### src/rtl/fpsqrt_pkg.sv
// Shared definitions for the floating-point square-root requester:
// FSM encoding, IEEE-754 single field widths, canonical quiet NaN and operand classifiers.
package fpsqrt_pkg;

    localparam int SIGN_W         = 1;
    localparam int EXP_W          = 8;
    localparam int FRAC_W         = 23;
    localparam int FP_W           = SIGN_W + EXP_W + FRAC_W;
    localparam int ENGINE_LATENCY = 47;

    localparam logic [FP_W-1:0] FP_QNAN = 32'h7FC0_0000;

    typedef enum logic [1:0] {
        IDLE  = 2'd0,
        ISSUE = 2'd1,
        WAIT  = 2'd2,
        HOLD  = 2'd3
    } state_t;

    function automatic logic fp_is_zero(input logic [FP_W-1:0] x);
        return x[FP_W-2:0] == '0;
    endfunction

    function automatic logic fp_is_nan(input logic [FP_W-1:0] x);
        return (x[FP_W-2 -: EXP_W] == '1) && (x[FRAC_W-1:0] != '0);
    endfunction

    function automatic logic fp_is_pos_inf(input logic [FP_W-1:0] x);
        return x == {1'b0, {EXP_W{1'b1}}, {FRAC_W{1'b0}}};
    endfunction

endpackage

### src/rtl/fp_sqrt_requester_if.sv
// Bundles the upstream operand port, the sqrt engine start/done port and the downstream result port.
// master = requester side, slave = the surrounding producer/engine/consumer.
interface fp_sqrt_requester_if #(
    parameter int DATA_W = 32
) ();

    logic              in_valid;
    logic [DATA_W-1:0] in_data;
    logic              in_ready;

    logic              sqrt_start;
    logic [DATA_W-1:0] sqrt_operand;
    logic              sqrt_done;
    logic [DATA_W-1:0] sqrt_result;
    logic              sqrt_negative;

    logic              out_valid;
    logic              out_ready;
    logic [DATA_W-1:0] out_data;
    logic              out_invalid;
    logic              out_timeout;
    logic              err_spurious;

    modport master (
        input  in_valid, in_data, sqrt_done, sqrt_result, sqrt_negative, out_ready,
        output in_ready, sqrt_start, sqrt_operand, out_valid, out_data,
               out_invalid, out_timeout, err_spurious
    );

    modport slave (
        output in_valid, in_data, sqrt_done, sqrt_result, sqrt_negative, out_ready,
        input  in_ready, sqrt_start, sqrt_operand, out_valid, out_data,
               out_invalid, out_timeout, err_spurious
    );

endinterface

### src/rtl/fpsqrt_watchdog.sv
// Cycle counter bounding how long the requester waits for the sqrt engine.
// expired is asserted while the count sits at TIMEOUT_CYCLES-1.
module fpsqrt_watchdog #(
    parameter int TIMEOUT_CYCLES = 63,
    parameter int CNT_W          = 6
) (
    input  logic clk,
    input  logic rst_n,
    input  logic clear,
    input  logic enable,
    output logic expired
);

    logic [CNT_W-1:0] count_q;
    logic [CNT_W-1:0] count_d;

    always_comb begin
        count_d = count_q;
        if (clear) begin
            count_d = '0;
        end else if (enable) begin
            count_d = count_q + 1'b1;
        end
    end

    always_ff @(posedge clk or negedge rst_n) begin
        if (!rst_n) begin
            count_q <= '0;
        end else begin
            count_q <= count_d;
        end
    end

    assign expired = (count_q == CNT_W'(TIMEOUT_CYCLES - 1));

endmodule

### src/rtl/fp_sqrt_requester.sv
// Initiator for the sqrt engine start/done protocol: latch operand, pulse start, wait with watchdog, hold result.
// Optional FPSQRT_SPECIAL_BYPASS_EN answers ±0, +Inf, NaN and negative operands without using the engine.
module fp_sqrt_requester
    import fpsqrt_pkg::*;
#(
    parameter int              DATA_W         = 32,
    parameter int              TIMEOUT_CYCLES = 63,
    parameter int              CNT_W          = 6,
    parameter logic [DATA_W-1:0] QNAN         = FP_QNAN
) (
    input logic                 clk,
    input logic                 rst_n,
    fp_sqrt_requester_if.master bus
);

    state_t            state_q, state_d;
    logic [DATA_W-1:0] operand_q, operand_d;
    logic [DATA_W-1:0] out_data_q, out_data_d;
    logic              out_invalid_q, out_invalid_d;
    logic              out_timeout_q, out_timeout_d;
    logic              err_spurious_q, err_spurious_d;

    logic              wd_clear;
    logic              wd_enable;
    logic              wd_expired;

    fpsqrt_watchdog #(
        .TIMEOUT_CYCLES(TIMEOUT_CYCLES),
        .CNT_W         (CNT_W)
    ) u_watchdog (
        .clk    (clk),
        .rst_n  (rst_n),
        .clear  (wd_clear),
        .enable (wd_enable),
        .expired(wd_expired)
    );

    always_comb begin
        state_d        = state_q;
        operand_d      = operand_q;
        out_data_d     = out_data_q;
        out_invalid_d  = out_invalid_q;
        out_timeout_d  = out_timeout_q;
        err_spurious_d = err_spurious_q | (bus.sqrt_done && (state_q != WAIT));
        wd_clear       = 1'b0;
        wd_enable      = 1'b0;

        unique case (state_q)
            IDLE: begin
                if (bus.in_valid) begin
                    operand_d = bus.in_data;
                    state_d   = ISSUE;
`ifdef FPSQRT_SPECIAL_BYPASS_EN
                    if (fp_is_zero(bus.in_data) || fp_is_pos_inf(bus.in_data)) begin
                        out_data_d    = bus.in_data;
                        out_invalid_d = 1'b0;
                        out_timeout_d = 1'b0;
                        state_d       = HOLD;
                    end else if (fp_is_nan(bus.in_data) || bus.in_data[DATA_W-1]) begin
                        out_data_d    = QNAN;
                        out_invalid_d = 1'b1;
                        out_timeout_d = 1'b0;
                        state_d       = HOLD;
                    end
`endif
                end
            end
            ISSUE: begin
                wd_clear = 1'b1;
                state_d  = WAIT;
            end
            WAIT: begin
                wd_enable = 1'b1;
                // A done landing on the expiry cycle still counts as a normal completion
                if (bus.sqrt_done) begin
                    out_data_d    = bus.sqrt_negative ? QNAN : bus.sqrt_result;
                    out_invalid_d = bus.sqrt_negative;
                    out_timeout_d = 1'b0;
                    state_d       = HOLD;
                end else if (wd_expired) begin
                    out_data_d    = QNAN;
                    out_invalid_d = 1'b1;
                    out_timeout_d = 1'b1;
                    state_d       = HOLD;
                end
            end
            HOLD: begin
                if (bus.out_ready) begin
                    state_d = IDLE;
                end
            end
            default: begin
                state_d = IDLE;
            end
        endcase
    end

    always_ff @(posedge clk or negedge rst_n) begin
        if (!rst_n) begin
            state_q        <= IDLE;
            operand_q      <= '0;
            out_data_q     <= '0;
            out_invalid_q  <= 1'b0;
            out_timeout_q  <= 1'b0;
            err_spurious_q <= 1'b0;
        end else begin
            state_q        <= state_d;
            operand_q      <= operand_d;
            out_data_q     <= out_data_d;
            out_invalid_q  <= out_invalid_d;
            out_timeout_q  <= out_timeout_d;
            err_spurious_q <= err_spurious_d;
        end
    end

    // in_ready is gated by rst_n so that every output reads 0 while reset is held
    assign bus.in_ready     = rst_n && (state_q == IDLE);
    assign bus.sqrt_start   = (state_q == ISSUE);
    assign bus.out_valid    = (state_q == HOLD);
    assign bus.sqrt_operand = operand_q;
    assign bus.out_data     = out_data_q;
    assign bus.out_invalid  = out_invalid_q;
    assign bus.out_timeout  = out_timeout_q;
    assign bus.err_spurious = err_spurious_q;

endmodule

### src/flat_wrapper.sv
// flat-port wrapper written by rule: the top's interface ports become plain ports
module fp_sqrt_requester_flat import fpsqrt_pkg::*;
#(
    parameter int              DATA_W         = 32,
    parameter int              TIMEOUT_CYCLES = 63,
    parameter int              CNT_W          = 6,
    parameter logic [DATA_W-1:0] QNAN         = FP_QNAN
)
  (clk, rst_n, bus_in_valid, bus_in_data, bus_sqrt_done, bus_sqrt_result, bus_sqrt_negative, bus_out_ready, bus_in_ready, bus_sqrt_start, bus_sqrt_operand, bus_out_valid, bus_out_data, bus_out_invalid, bus_out_timeout, bus_err_spurious);
  fp_sqrt_requester_if #(.DATA_W(DATA_W)) bus_i ();
  input logic clk;
  input logic rst_n;
  input wire logic [$bits(bus_i.in_valid)-1:0] bus_in_valid;
  input wire logic [$bits(bus_i.in_data)-1:0] bus_in_data;
  input wire logic [$bits(bus_i.sqrt_done)-1:0] bus_sqrt_done;
  input wire logic [$bits(bus_i.sqrt_result)-1:0] bus_sqrt_result;
  input wire logic [$bits(bus_i.sqrt_negative)-1:0] bus_sqrt_negative;
  input wire logic [$bits(bus_i.out_ready)-1:0] bus_out_ready;
  output wire logic [$bits(bus_i.in_ready)-1:0] bus_in_ready;
  output wire logic [$bits(bus_i.sqrt_start)-1:0] bus_sqrt_start;
  output wire logic [$bits(bus_i.sqrt_operand)-1:0] bus_sqrt_operand;
  output wire logic [$bits(bus_i.out_valid)-1:0] bus_out_valid;
  output wire logic [$bits(bus_i.out_data)-1:0] bus_out_data;
  output wire logic [$bits(bus_i.out_invalid)-1:0] bus_out_invalid;
  output wire logic [$bits(bus_i.out_timeout)-1:0] bus_out_timeout;
  output wire logic [$bits(bus_i.err_spurious)-1:0] bus_err_spurious;
  assign bus_i.in_valid = bus_in_valid;
  assign bus_i.in_data = bus_in_data;
  assign bus_i.sqrt_done = bus_sqrt_done;
  assign bus_i.sqrt_result = bus_sqrt_result;
  assign bus_i.sqrt_negative = bus_sqrt_negative;
  assign bus_i.out_ready = bus_out_ready;
  assign bus_in_ready = bus_i.in_ready;
  assign bus_sqrt_start = bus_i.sqrt_start;
  assign bus_sqrt_operand = bus_i.sqrt_operand;
  assign bus_out_valid = bus_i.out_valid;
  assign bus_out_data = bus_i.out_data;
  assign bus_out_invalid = bus_i.out_invalid;
  assign bus_out_timeout = bus_i.out_timeout;
  assign bus_err_spurious = bus_i.err_spurious;
  fp_sqrt_requester #(.DATA_W(DATA_W), .TIMEOUT_CYCLES(TIMEOUT_CYCLES), .CNT_W(CNT_W), .QNAN(QNAN)) u_core (.clk(clk), .rst_n(rst_n), .bus(bus_i));
endmodule
### config.mk
export PLATFORM = ihp-sg13g2
export DESIGN_NAME = fp_sqrt_requester_flat
export DESIGN_NICKNAME = d
export VERILOG_FILES = /design/src/rtl/fpsqrt_pkg.sv /design/src/rtl/fp_sqrt_requester_if.sv /design/src/rtl/fpsqrt_watchdog.sv /design/src/rtl/fp_sqrt_requester.sv /design/src/flat_wrapper.sv
export SDC_FILE = /design/constraint.sdc
export NUM_CORES = 1
export LEC_CHECK = 0
export ABC_AREA = 0
export BUFFER_PORTS_ARGS = -buffer_cell sg13g2_buf_2
export CAP_MARGIN = 20
export CORE_MARGIN = 25
export CORE_UTILIZATION = 45
export DETAILED_ROUTE_END_ITERATION = 12
export PLACE_DENSITY = 0.75
export REMOVE_ABC_BUFFERS = 1
export SLEW_MARGIN = 10
export SYNTH_ARGS = -nofsm -noshare
export SYNTH_HDL_FRONTEND = slang
export SYNTH_SLANG_ARGS = --single-unit
### constraint.sdc
create_clock -name clk -period 2.8 [get_ports clk]
set_input_delay 0 -clock clk [delete_from_list [all_inputs] [get_ports clk]]
set_output_delay 0 -clock clk [all_outputs]
set_load 0.02 [all_outputs]
==> out/results.env, run 1 <==
CTSLONGESTPATHBUFFERS=2
FLOORPLAN.CORE_AREA_MM2=0.01306
WORST_CLOCK_SKEW_NS=0.003046
CRITICALPATHCATEGORY='flip-flop to flip-flop'
MOSTFREQUENTLAYOUTCELLS='140 x sg13g2_buf_2, 75 x sg13g2_dfrbpq_1, 71 x sg13g2_dlygate4sd3_1'
TRITONCTS='done'
CTS-BUFFERS-INSERTED=17
GLOBALROUTETOTALUTIL=0.07888
PORTION_OF_THE_POST_SYNTHESIS_AREA_USED_BY_SEQUENTIAL_ELEMENTS=0.6071
IO_PINS=140
WORST-SLEW-PIN-TRANSITION_NS=0.3915
CP.ARRIVAL_NS=1.65
DRIVE_GT1_FRAC=0.2980
DIE_W_UM=166.0
TIMING.CRITICAL_PATH.FANOUT_MAX=8
CRIT_PATH_CELL_TRACE='nand2b_2, nor4_2, buf_1, buf_1, o21ai_1'
SYN-MEAN-INSTANCE-AREA_UM2=20.18
LAYOUT_COMMONEST_CELL='sg13g2_buf_2'
WORST_HOLD_SLACK_NS=0.2089
CRITICAL_PATH.MAX_STAGE_DELAY_NS=0.36
INITIALDRTVIOLATIONCOUNT=157
GRT_ANTENNA_BEFORE_REPAIR=0
NUM_TAP_CELLS=0
MIN_FROM='bus_out_ready'
DRT_WL_TOTAL_UM=16240
LEAKAGE_nW=344.3
DRV_CAP=0
MAXIMUM_NUMBER_OF_PINS_ON_ONE_NET_BEFORE_GLOBAL_ROUTE_REPAIR=17
CRITICAL-PATH-SLOWEST-CELL='sg13g2_nor4_2'
FINAL.MIN_CLOCK_PERIOD_NS=1.439
GR-TOTAL-OVERFLOW=0
N_ANTENNA_CELL=0
DETAIL_ROUTE.FIRST_PASS.ITERATIONS=4
DIE_Y_UM=166.0
NUMBER_OF_GLOBAL_ROUTE_VIAS_BEFORE_REPAIR=3208
YOSYS_REGISTER_BITS=75
FINALSETUPTNS_NS=0
RSZ0062_AT_GRT='false'
FMAXACHIEVABLE_MHz=694.9
SYN-INSTANCE-COUNT=300
SHARE_OF_THE_CYCLE_NEEDED_BY_THE_CRITICAL_PATH_AFTER_ROUTING=0.5140
YOSYS_WARNINGS=1
NUM_VIAS=2988
TIMING.FINAL.SETUP_VIOLATIONS=0
HOLD_VIOL_FINAL=0
SLEW_VIOLATIONS=0
H_TREE_LEVEL_COUNT=4
ENDPOINT_KIND='flip-flop'
POSTROUTEANTENNANETS=0
STARTPOINT_TYPE='flip-flop'
SYNTH_CELL_TYPES=27
DIEAREA_MM2=0.02755
ROWS=30
PORT_BUFFERS=139
VIAS_PER_CELL=5.463
RUN_STATUS='finished, violations left'
INITIAL_CORE_UTIL=0.4633
CP_DATA_REQUIRED_TIME_NS=3.01
DRC=0
IRDROPWORSTVDD_mV=14.92
GP_ROUTABILITY_CONGESTION=0.5826
FAILED_CHECKS='fanout limit'
FANOUT_VIOLATIONS=1
CELLPOWERDENSITY_mW_PER_MM2=493.2
MAX-SLEW-MARGIN-REL=0.8439
FINALCOREUTILIZATION=0.6838
CLK_TRANSITION_REPORTED_PATHS_NS=0.03
DRT-WIRELENGTH-PER-CELL_UM=29.70
AREA.GROWTH.SYNTH_TO_FINAL_PCT=47.57
SYNTH_AREA_MM2=0.006053
CTS.SINK_COUNT=75
CRITPATHMOSTFREQUENTCELL='sg13g2_buf_1'
HP-CLASS='input port to flip-flop'
REG2REG_FROM='u_core.state_q[1]$_DFFE_PN0P_'
CLK_TREE_ROOT_CELL='sg13g2_buf_4'
DETAILED_PLACE_HPWL_UM=11320
FINAL_NET_COUNT=614
SETUP.WORST_PATH.START='u_core.state_q[1]$_DFFE_PN0P_'
GRT_FIRST_PASS_WIRELENGTH_UM=24080
CLK_LATENCY_NS=0.33
-- logic make-up (layout without fill, tap and decap cells) --
family          count (synthesis)  after routing  synth area share
compound gates                 42             42           0.06649
buf+inv                        26            273           0.04107
flops                          75             75            0.6071
mux                            34             34            0.1019
simple gates                  123            123            0.1835
-- worst paths after layout --
kind | endpoint | slack (ns) | depth (start not counted)
hold / removal | u_core.state_q[1]$_DFFE_PN0P_ | 0.21 | 3
hold reg to reg | u_core.bus.err_spurious$_DFF_PN0_ | 0.29 | 1
min in group asynchronous | u_core.bus.sqrt_operand[7]$_DFFE_PN0P_ | 0.28 | 2
setup reg to reg | u_core.bus.out_data[11]$_DFFE_PN0P_ | 1.36 | 5
setup / recovery | u_core.bus.out_data[11]$_DFFE_PN0P_ | 1.36 | 5
max in group asynchronous | u_core.bus.out_data[12]$_DFFE_PN0P_ | 1.84 | 5
-- synth_stat cells (all sizes together) --
| master | instances | area, um2 |
|---|---|---|
| a21o | 1 | 12.70 |
| a21oi | 2 | 18.14 |
| a22oi | 10 | 108.5 |
| and2 | 5 | 45.36 |
| buf | 20 | 215.9 |
| dfrbpq | 75 | 3674 |
| inv | 6 | 32.66 |
| mux2 | 34 | 616.9 |
| nand2 | 28 | 206.8 |
| nand2b | 28 | 259.5 |
| nand3 | 6 | 54.43 |
| nand3b | 4 | 50.80 |
| nand4 | 3 | 32.66 |
| nor2 | 10 | 76.20 |
| nor2b | 34 | 308.4 |
| nor4 | 2 | 32.66 |
| o21ai | 29 | 263.1 |
| or3 | 2 | 27.22 |
| or4 | 1 | 16.33 |
-- through the flow --
stage / setup slack, ns / cell area, um2 / total power [mW] / std cells
5_1_grt: 1.207 / 8932 / 4.613 / 547
3_3_place_gp: 1.396 / 7354 / 3.590 / 454
6_report: 1.361 / 8932 / 4.405 / 547
2_1_floorplan: 0.7884 / 5837 / 3.038 / 280
3_5_place_dp: 1.353 / 7354 / 3.619 / 454
4_1_cts: 1.357 / 8932 / 4.411 / 547
-- layer usage --
metal	share of wire	global-route usage	wire length, um	up-vias
Metal5	0	0	0	-
Metal4	0.011	0	178	0
Metal3	0.45	0.1243	7298	37
Metal2	0.54	0.1994	8767	1392
Metal1	-	-	-	1559
-- power breakdown --
| part | internal [mW] | switching (mW) |
|---|---|---|
| registers | 2.12 | 0.192 |
| clock network | 0.435 | 0.280 |
| logic | 0.658 | 0.716 |
-- final cells by class --
cell class	count	area, um2
fillers	576	4131
flip-flops and latches	75	3674
repair buffers	245	2676
multi-input cells	199	2130
clock buffers	17	391.9
inverters	6	32.66
clock inverters	5	27.22
-- worst max-delay path, delay by kind of cell, from the launching register on --
kind | cells | cell delay, ns
simple gates | 2 | 0.50
buf+inv | 2 | 0.43
flops | 1 | 0.28
compound gates | 1 | 0.09
-- registers in the layout, summed over array words and instances, names as in the netlist --
signal,count
u_core.bus.out_data,32
u_core.bus.sqrt_operand,32
u_core.u_watchdog.count_q,6
u_core.state_q,2
u_core.bus.err_spurious,1
u_core.bus.out_invalid,1
u_core.bus.out_timeout,1
-- what timing repair did --
item                      CTS  global route
setup buffers               0             0
hold buffers               71             0
gates resized for setup     0             0
hold endpoints to repair   73             0
Note: power is estimated with default switching activity, not from simulation.
==> run 2: changes to the inputs <==
==> constraint.sdc (replaced) <==
create_clock -name clk -period 1.45 [get_ports clk]
set_input_delay 0 -clock clk [delete_from_list [all_inputs] [get_ports clk]]
set_output_delay 0 -clock clk [all_outputs]
set_load 0.02 [all_outputs]
==> out/results.env, run 2 (synthesis gave the netlist of run 1 again) <==
FAILED_CHECKS='fanout limit'
WORST-SLEW-PIN-TRANSITION_NS=0.2774  # -0.1141 ns
SHARE_OF_THE_CYCLE_NEEDED_BY_THE_CRITICAL_PATH_AFTER_ROUTING=0.8516  # +0.3376
STARTPOINT_TYPE='flip-flop'
WORST_CLOCK_SKEW_NS=0.003768  # +0.0007225 ns
MAXIMUM_NUMBER_OF_PINS_ON_ONE_NET_BEFORE_GLOBAL_ROUTE_REPAIR=17  # unchanged
CLK_TREE_ROOT_CELL='sg13g2_buf_4'
SLEW_VIOLATIONS=0  # unchanged
GLOBALROUTETOTALUTIL=0.07909  # +0.0002104
RSZ0062_AT_GRT='false'
DETAIL_ROUTE.FIRST_PASS.ITERATIONS=4  # unchanged
DRT_WL_TOTAL_UM=16270  # +0.14%
CRITICAL_PATH_BUF_INV_COUNT=1  # -1
TIMING.CRITICAL_PATH.FANOUT_MAX=8  # unchanged
CTS.REPAIR.RESIZED=0  # unchanged
MAX-SLEW-MARGIN-REL=0.8894  # +0.04550
ENDPOINT_KIND='flip-flop'
DIEAREA_MM2=0.02755  # unchanged
N_ANTENNA_CELL=0  # unchanged
CRIT_PATH_CELL_TRACE='nor2_2, nand2_2, mux2_1, dlygate4sd3_1'
POSTROUTEANTENNANETS=0  # unchanged
LEAKAGE_nW=337.4  # -2.0%
NUMBER_OF_GLOBAL_ROUTE_VIAS_BEFORE_REPAIR=3167  # -1.3%
CLK_TRANSITION_REPORTED_PATHS_NS=0.03  # about the same
ROWS=30  # unchanged
HOLD_VIOL_FINAL=0  # unchanged
TOTAL_POWER_mW=8.536  # +94%
PATH_DELAY_FAMILY='buffers and inverters'
DRC=0  # unchanged
DIE_W_UM=166.0  # unchanged
NUM_VIAS=3058  # +2.3%
PORT_BUFFERS=139  # unchanged
GLOBAL_ROUTE.PEAK_USAGE_LAYER='Metal2'
FANOUT_VIOLATIONS=1  # unchanged
MOSTFREQUENTLAYOUTCELLS='139 x sg13g2_buf_2, 75 x sg13g2_dfrbpq_1, 74 x sg13g2_dlygate4sd3_1, 44 x sg13g2_buf_1'
CTSLONGESTPATHBUFFERS=2  # unchanged
GRT_FIRST_PASS_WIRELENGTH_UM=24070  # about the same
CLK_LATENCY_NS=0.33  # about the same
GRT_ANTENNA_BEFORE_REPAIR=0  # unchanged
GR-TOTAL-OVERFLOW=0  # unchanged
AREA.GROWTH.SYNTH_TO_FINAL_PCT=49.43
CRITICAL_PATH.MAX_STAGE_DELAY_NS=0.37  # about the same
VIAS_PER_CELL=5.470  # +0.15%
INITIALDRTVIOLATIONCOUNT=145  # -7.6%
CTS-BUFFERS-INSERTED=17  # unchanged
GLOBAL_ROUTE.USAGE.METAL2=0.2003  # +0.0009585
DETAILED_PLACE_HPWL_UM=11280  # -0.43%
DRIVE_GT1_FRAC=0.2898  # -0.008186
DRV_CAP=0  # unchanged
TIMING.FINAL.SETUP_VIOLATIONS=0  # unchanged
NUM_TAP_CELLS=0  # unchanged
GR-USAGE-METAL3=0.1243  # unchanged
FMAXACHIEVABLE_MHz=809.8  # +17%
FINAL_NET_COUNT=626  # +2.0%
CRITICALPATHCATEGORY='flip-flop to flip-flop'
IRDROPWORSTVDD_mV=11.17  # -25%
CRITICAL-PATH-SLOWEST-CELL='sg13g2_dlygate4sd3_1'
GRTUSAGEMETAL4=0  # unchanged
GP_ROUTABILITY_CONGESTION=0.5766  # -1.0%
FINAL.MIN_CLOCK_PERIOD_NS=1.235  # -0.2043 ns
HP-CLASS='input port to flip-flop'
INITIAL_CORE_UTIL=0.4633  # unchanged
TRITONCTS='done'
CP_DATA_REQUIRED_TIME_NS=1.66  # -1.35 ns
SEQCELLAREA_MM2=0.003674  # unchanged
DIE_Y_UM=166.0  # unchanged
IO_PINS=140  # unchanged
WORST_HOLD_SLACK_NS=0.06116  # -0.1478 ns
LAYOUT.FILLER_CELLS=569  # -1.2%
COMBINED_AREA_OF_THE_MULTI_INPUT_LOGIC_CELLS_MM2=0.002130  # unchanged
CELLPOWERDENSITY_mW_PER_MM2=943.8  # +91%
RUN_STATUS='finished, violations left'
LAYOUT_COMMONEST_CELL='sg13g2_buf_2'
FLOORPLAN.CORE_AREA_MM2=0.01306  # unchanged
DRT-WIRELENGTH-PER-CELL_UM=29.10  # -2.0%
CTS.SINK_COUNT=75  # unchanged
H_TREE_LEVEL_COUNT=4  # unchanged
CP.ARRIVAL_NS=1.45  # -0.20 ns
[run 2: cell types whose count changed in the layout (fill, tap and decap cells not counted), sizes merged]
cell         delta
buf             +9
dlygate4sd3     +3
[run 2: tightest hold or removal path, cell delays in order]
cell and delay [ns]:
sg13g2_buf_2 0.09, sg13g2_buf_1 0.13, sg13g2_nor2_1 0.08, sg13g2_a22oi_1 0.05
[run 2: power by group]
part           switching [mW]  internal [mW]
clock                   0.534          0.841
sequential              0.375           4.10
combinational            1.40           1.28
[run 2: worst paths after layout]
check / from / end / slack [ns] / depth (start not counted)
worst max-delay path: u_core.state_q[1]$_DFFE_PN0P_ / u_core.bus.sqrt_operand[5]$_DFFE_PN0P_ / 0.22 / 4
worst min-delay path: bus_sqrt_negative / u_core.bus.out_data[22]$_DFFE_PN0P_ / 0.06 / 4
worst max register to register: u_core.state_q[1]$_DFFE_PN0P_ / u_core.bus.sqrt_operand[5]$_DFFE_PN0P_ / 0.22 / 4
worst min register to register: u_core.bus.out_data[6]$_DFFE_PN0P_ / u_core.bus.out_data[6]$_DFFE_PN0P_ / 0.29 / 2
max in group asynchronous: rst_n / u_core.bus.out_data[13]$_DFFE_PN0P_ / 0.64 / 4
min in group asynchronous: rst_n / u_core.u_watchdog.count_q[4]$_DFFE_PN0P_ / 0.27 / 2
[run 2: repair_timing]
item,CTS,global route
setup buffers,0,0
hold endpoints to repair,70,0
hold buffers,74,0
[run 2: per-stage QoR]
step / cells / util / cell area, um2 / setup TNS (ns) / setup WS, ns
after CTS: 559 / 0.6924 / 9045 / 0 / 0.2054
after floorplan: 280 / - / 5837 / -11.41 / -0.5616
final: 559 / 0.6924 / 9045 / 0 / 0.2152
after detailed placement: 463 / 0.5678 / 7417 / 0 / 0.2685
after global routing: 559 / 0.6924 / 9045 / 0 / 0.1404
after global placement: 463 / 0.5678 / 7417 / 0 / 0.3059
[run 2: layout make-up]
type,instances,area share
inverters,6,0.003611
clock inverters,5,0.003009
repair buffers,257,0.3083
multi-input cells,199,0.2355
clock buffers,17,0.04333
flip-flops and latches,75,0.4062
[run 2: per-layer routing]
layer	vias up	wire length (um)
Metal3	59	7223
Metal2	1404	8767
Metal1	1595	-
Metal5	-	0
Metal4	0	275
==> run 3: changes to the inputs <==
--- a/config.mk
+++ b/config.mk
@@ -9,9 +9,9 @@
 export BUFFER_PORTS_ARGS = -buffer_cell sg13g2_buf_2
 export CAP_MARGIN = 20
 export CORE_MARGIN = 25
-export CORE_UTILIZATION = 45
+export CORE_UTILIZATION = 50
 export DETAILED_ROUTE_END_ITERATION = 12
-export PLACE_DENSITY = 0.75
+export PLACE_DENSITY = 0.82
 export REMOVE_ABC_BUFFERS = 1
 export SLEW_MARGIN = 10
 export SYNTH_ARGS = -nofsm -noshare
==> out/results.env, run 3 (synthesis gave the netlist of run 1 again) <==
RUN_STATUS='finished, violations left'
FAILED_CHECKS='fanout limit'
ROWS=28  # -6.7%
LAYOUT.CELLS.NON_FILLER=560  # +0.18%
CTS.SINK_COUNT=75  # unchanged
RSZ0062_AT_GRT='false'
WORST-SLEW-PIN-TRANSITION_NS=0.2325  # -0.04488 ns
SHARE_OF_THE_CYCLE_NEEDED_BY_THE_CRITICAL_PATH_AFTER_ROUTING=0.8393  # -0.01231
CLK_LATENCY_NS=0.33  # about the same
IO_PINS=140  # unchanged
HP-CLASS='input port to flip-flop'
CRITICAL-PATH-SLOWEST-CELL='sg13g2_dfrbpq_1'
CRITPATHMOSTFREQUENTCELL='sg13g2_buf_1'
DRT-WIRELENGTH-PER-CELL_UM=30.92  # +6.3%
CRITICAL_PATH.MAX_STAGE_DELAY_NS=0.23  # -0.14 ns
CP.ARRIVAL_NS=1.42  # -0.03 ns
STARTPOINT_TYPE='flip-flop'
NUM_VIAS=3146  # +2.9%
SLEW_VIOLATIONS=0  # unchanged
NUM_TAP_CELLS=0  # unchanged
CP_DATA_REQUIRED_TIME_NS=1.66  # about the same
GLOBALROUTETOTALUTIL=0.09156  # +0.01248
NUMBER_OF_GLOBAL_ROUTE_VIAS_BEFORE_REPAIR=3206  # +1.2%
GRT_FIRST_PASS_WIRELENGTH_UM=25540  # +6.1%
TOTAL_POWER_mW=8.631  # +1.1%
FLOORPLAN.CORE_AREA_MM2=0.01158  # -11%
CRITICALPATHCATEGORY='flip-flop to flip-flop'
CTS-BUFFERS-INSERTED=17  # unchanged
CELLPOWERDENSITY_mW_PER_MM2=951.8  # +0.85%
MAX-SLEW-MARGIN-REL=0.9073  # +0.01790
TIMING.CRITICAL_PATH.FANOUT_MAX=8  # unchanged
N_ANTENNA_CELL=0  # unchanged
HOLD_VIOL_FINAL=0  # unchanged
CTSLONGESTPATHBUFFERS=2  # unchanged
DIE_W_UM=160.0  # -3.6%
WORST_HOLD_SLACK_NS=0.07762  # +0.01646 ns
PORT_BUFFERS=139  # unchanged
TIMING.FINAL.SETUP_VIOLATIONS=0  # unchanged
LAYOUT_COMMONEST_CELL='sg13g2_buf_2'
FINAL.MIN_CLOCK_PERIOD_NS=1.217  # -0.01785 ns
DRV_CAP=0  # unchanged
FINAL_NET_COUNT=627  # +0.16%
DIE_Y_UM=160.0  # -3.6%
REG2REG_FROM='u_core.state_q[1]$_DFFE_PN0P_'
R2R_END='u_core.bus.out_data[7]$_DFFE_PN0P_'
CLK_TRANSITION_REPORTED_PATHS_NS=0.03  # about the same
CRIT_PATH_CELL_TRACE='buf_1, nand2b_2, nor4_2, buf_8, buf_1, o21ai_1'
PLACED_CELLS=465  # +0.43%
DETAIL_ROUTE.FIRST_PASS.ITERATIONS=4  # unchanged
AREA.GROWTH.SYNTH_TO_FINAL_PCT=49.82
FINALCOREUTILIZATION=0.7829  # +0.09053
CLK_TREE_ROOT_CELL='sg13g2_buf_4'
ENDPOINT_KIND='flip-flop'
FMAXACHIEVABLE_MHz=821.7  # +1.5%
DIEAREA_MM2=0.02561  # -7.0%
MAXIMUM_NUMBER_OF_PINS_ON_ONE_NET_BEFORE_GLOBAL_ROUTE_REPAIR=17  # unchanged
POSTROUTEANTENNANETS=0  # unchanged
WORST_CLOCK_SKEW_NS=0.004142  # +0.0003740 ns
FANOUT_VIOLATIONS=1  # unchanged
VIAS_PER_CELL=5.618  # +2.7%
H_TREE_LEVEL_COUNT=4  # unchanged
MIN_FROM='bus_sqrt_negative'
FINALSETUPTNS_NS=0  # unchanged
CTS.REPAIR.RESIZED=0  # unchanged
REG2REGPATHDEPTH=6  # +2
INITIAL_CORE_UTIL=0.5226  # +0.05922
GP_ROUTABILITY_CONGESTION=0.6077  # +5.4%
SETUP.WORST_PATH.START='u_core.state_q[1]$_DFFE_PN0P_'
MIN_TO='u_core.bus.out_invalid$_DFFE_PN0P_'
LEAKAGE_nW=245.9  # -27%
DRC=0  # unchanged
DRT_WL_TOTAL_UM=17310  # +6.4%
GRT_ANTENNA_BEFORE_REPAIR=0  # unchanged
REG2REG_SETUP_SLACK_NS=0.23  # +0.02 ns
DETAILED_PLACE_HPWL_UM=11490  # +1.9%
DRIVE_GT1_FRAC=0.2946  # +0.004840
HOLDPATHSTAGES=4  # unchanged
INITIALDRTVIOLATIONCOUNT=245  # +69%
IRDROPWORSTVDD_mV=11.20  # +0.21%
MOSTFREQUENTLAYOUTCELLS='140 x sg13g2_buf_2, 75 x sg13g2_dfrbpq_1, 73 x sg13g2_dlygate4sd3_1, 43 x sg13g2_buf_1'
GR-TOTAL-OVERFLOW=0  # unchanged
TRITONCTS='done'
run 3: power breakdown:
| group | internal, mW | total (mW) | switching [mW] |
|---|---|---|---|
| sequential | 4.10 | 4.48 | 0.377 |
| combinational | 1.32 | 2.75 | 1.43 |
| clock | 0.841 | 1.40 | 0.563 |
| total | 6.26 | 8.63 | 2.37 |
run 3: area by class of cell:
class | count | area (um2)
clock inverters | 5 | 27.22
clock buffers | 17 | 391.9
inverters | 6 | 32.66
flip-flops and latches | 75 | 3674
repair buffers | 258 | 2812
multi-input cells | 199 | 2130
fillers | 436 | 2515
run 3: worst max-delay path by stage:
stage	to	cells after the start	slack, ns
finish	u_core.bus.out_data[7]$_DFFE_PN0P_	6	0.23
CTS	u_core.bus.out_data[14]$_DFFE_PN0P_	6	0.26
floorplan	u_core.bus.out_invalid$_DFFE_PN0P_	3	-0.56
global route	u_core.bus.out_data[21]$_DFFE_PN0P_	6	0.14
detailed placement	u_core.bus.out_data[6]$_DFFE_PN0P_	6	0.26
global placement	u_core.bus.out_data[8]$_DFFE_PN0P_	5	0.33
run 3: what timing repair did:
item / CTS / global route
setup buffers: 0 / 0
hold endpoints to repair: 69 / 0
hold buffers: 73 / 0
run 3: per-layer routing:
layer | GRT usage | routed length, um | vias up
Metal5 | 0 | 0 | -
Metal2 | 0.2418 | 9508 | 1470
Metal1 | - | - | 1597
Metal4 | 0.003839 | 528 | 0
Metal3 | 0.1333 | 7277 | 79
run 3: critical path, delay by kind of cell, from the launching register on:
family | cells | cell delay (ns)
buffers and inverters | 3 | 0.45
and+or+nand+nor | 2 | 0.31
DFF | 1 | 0.23
AOI/OAI and AO/OA | 1 | 0.11
run 3: per-stage QoR:
stage / cell area (um2) / worst slack (ns)
6_report: 9068 / 0.2330
5_1_grt: 9068 / 0.1372
4_1_cts: 9068 / 0.2645
3_5_place_dp: 7457 / 0.2602
3_3_place_gp: 7457 / 0.3332
2_1_floorplan: 5837 / -0.5616
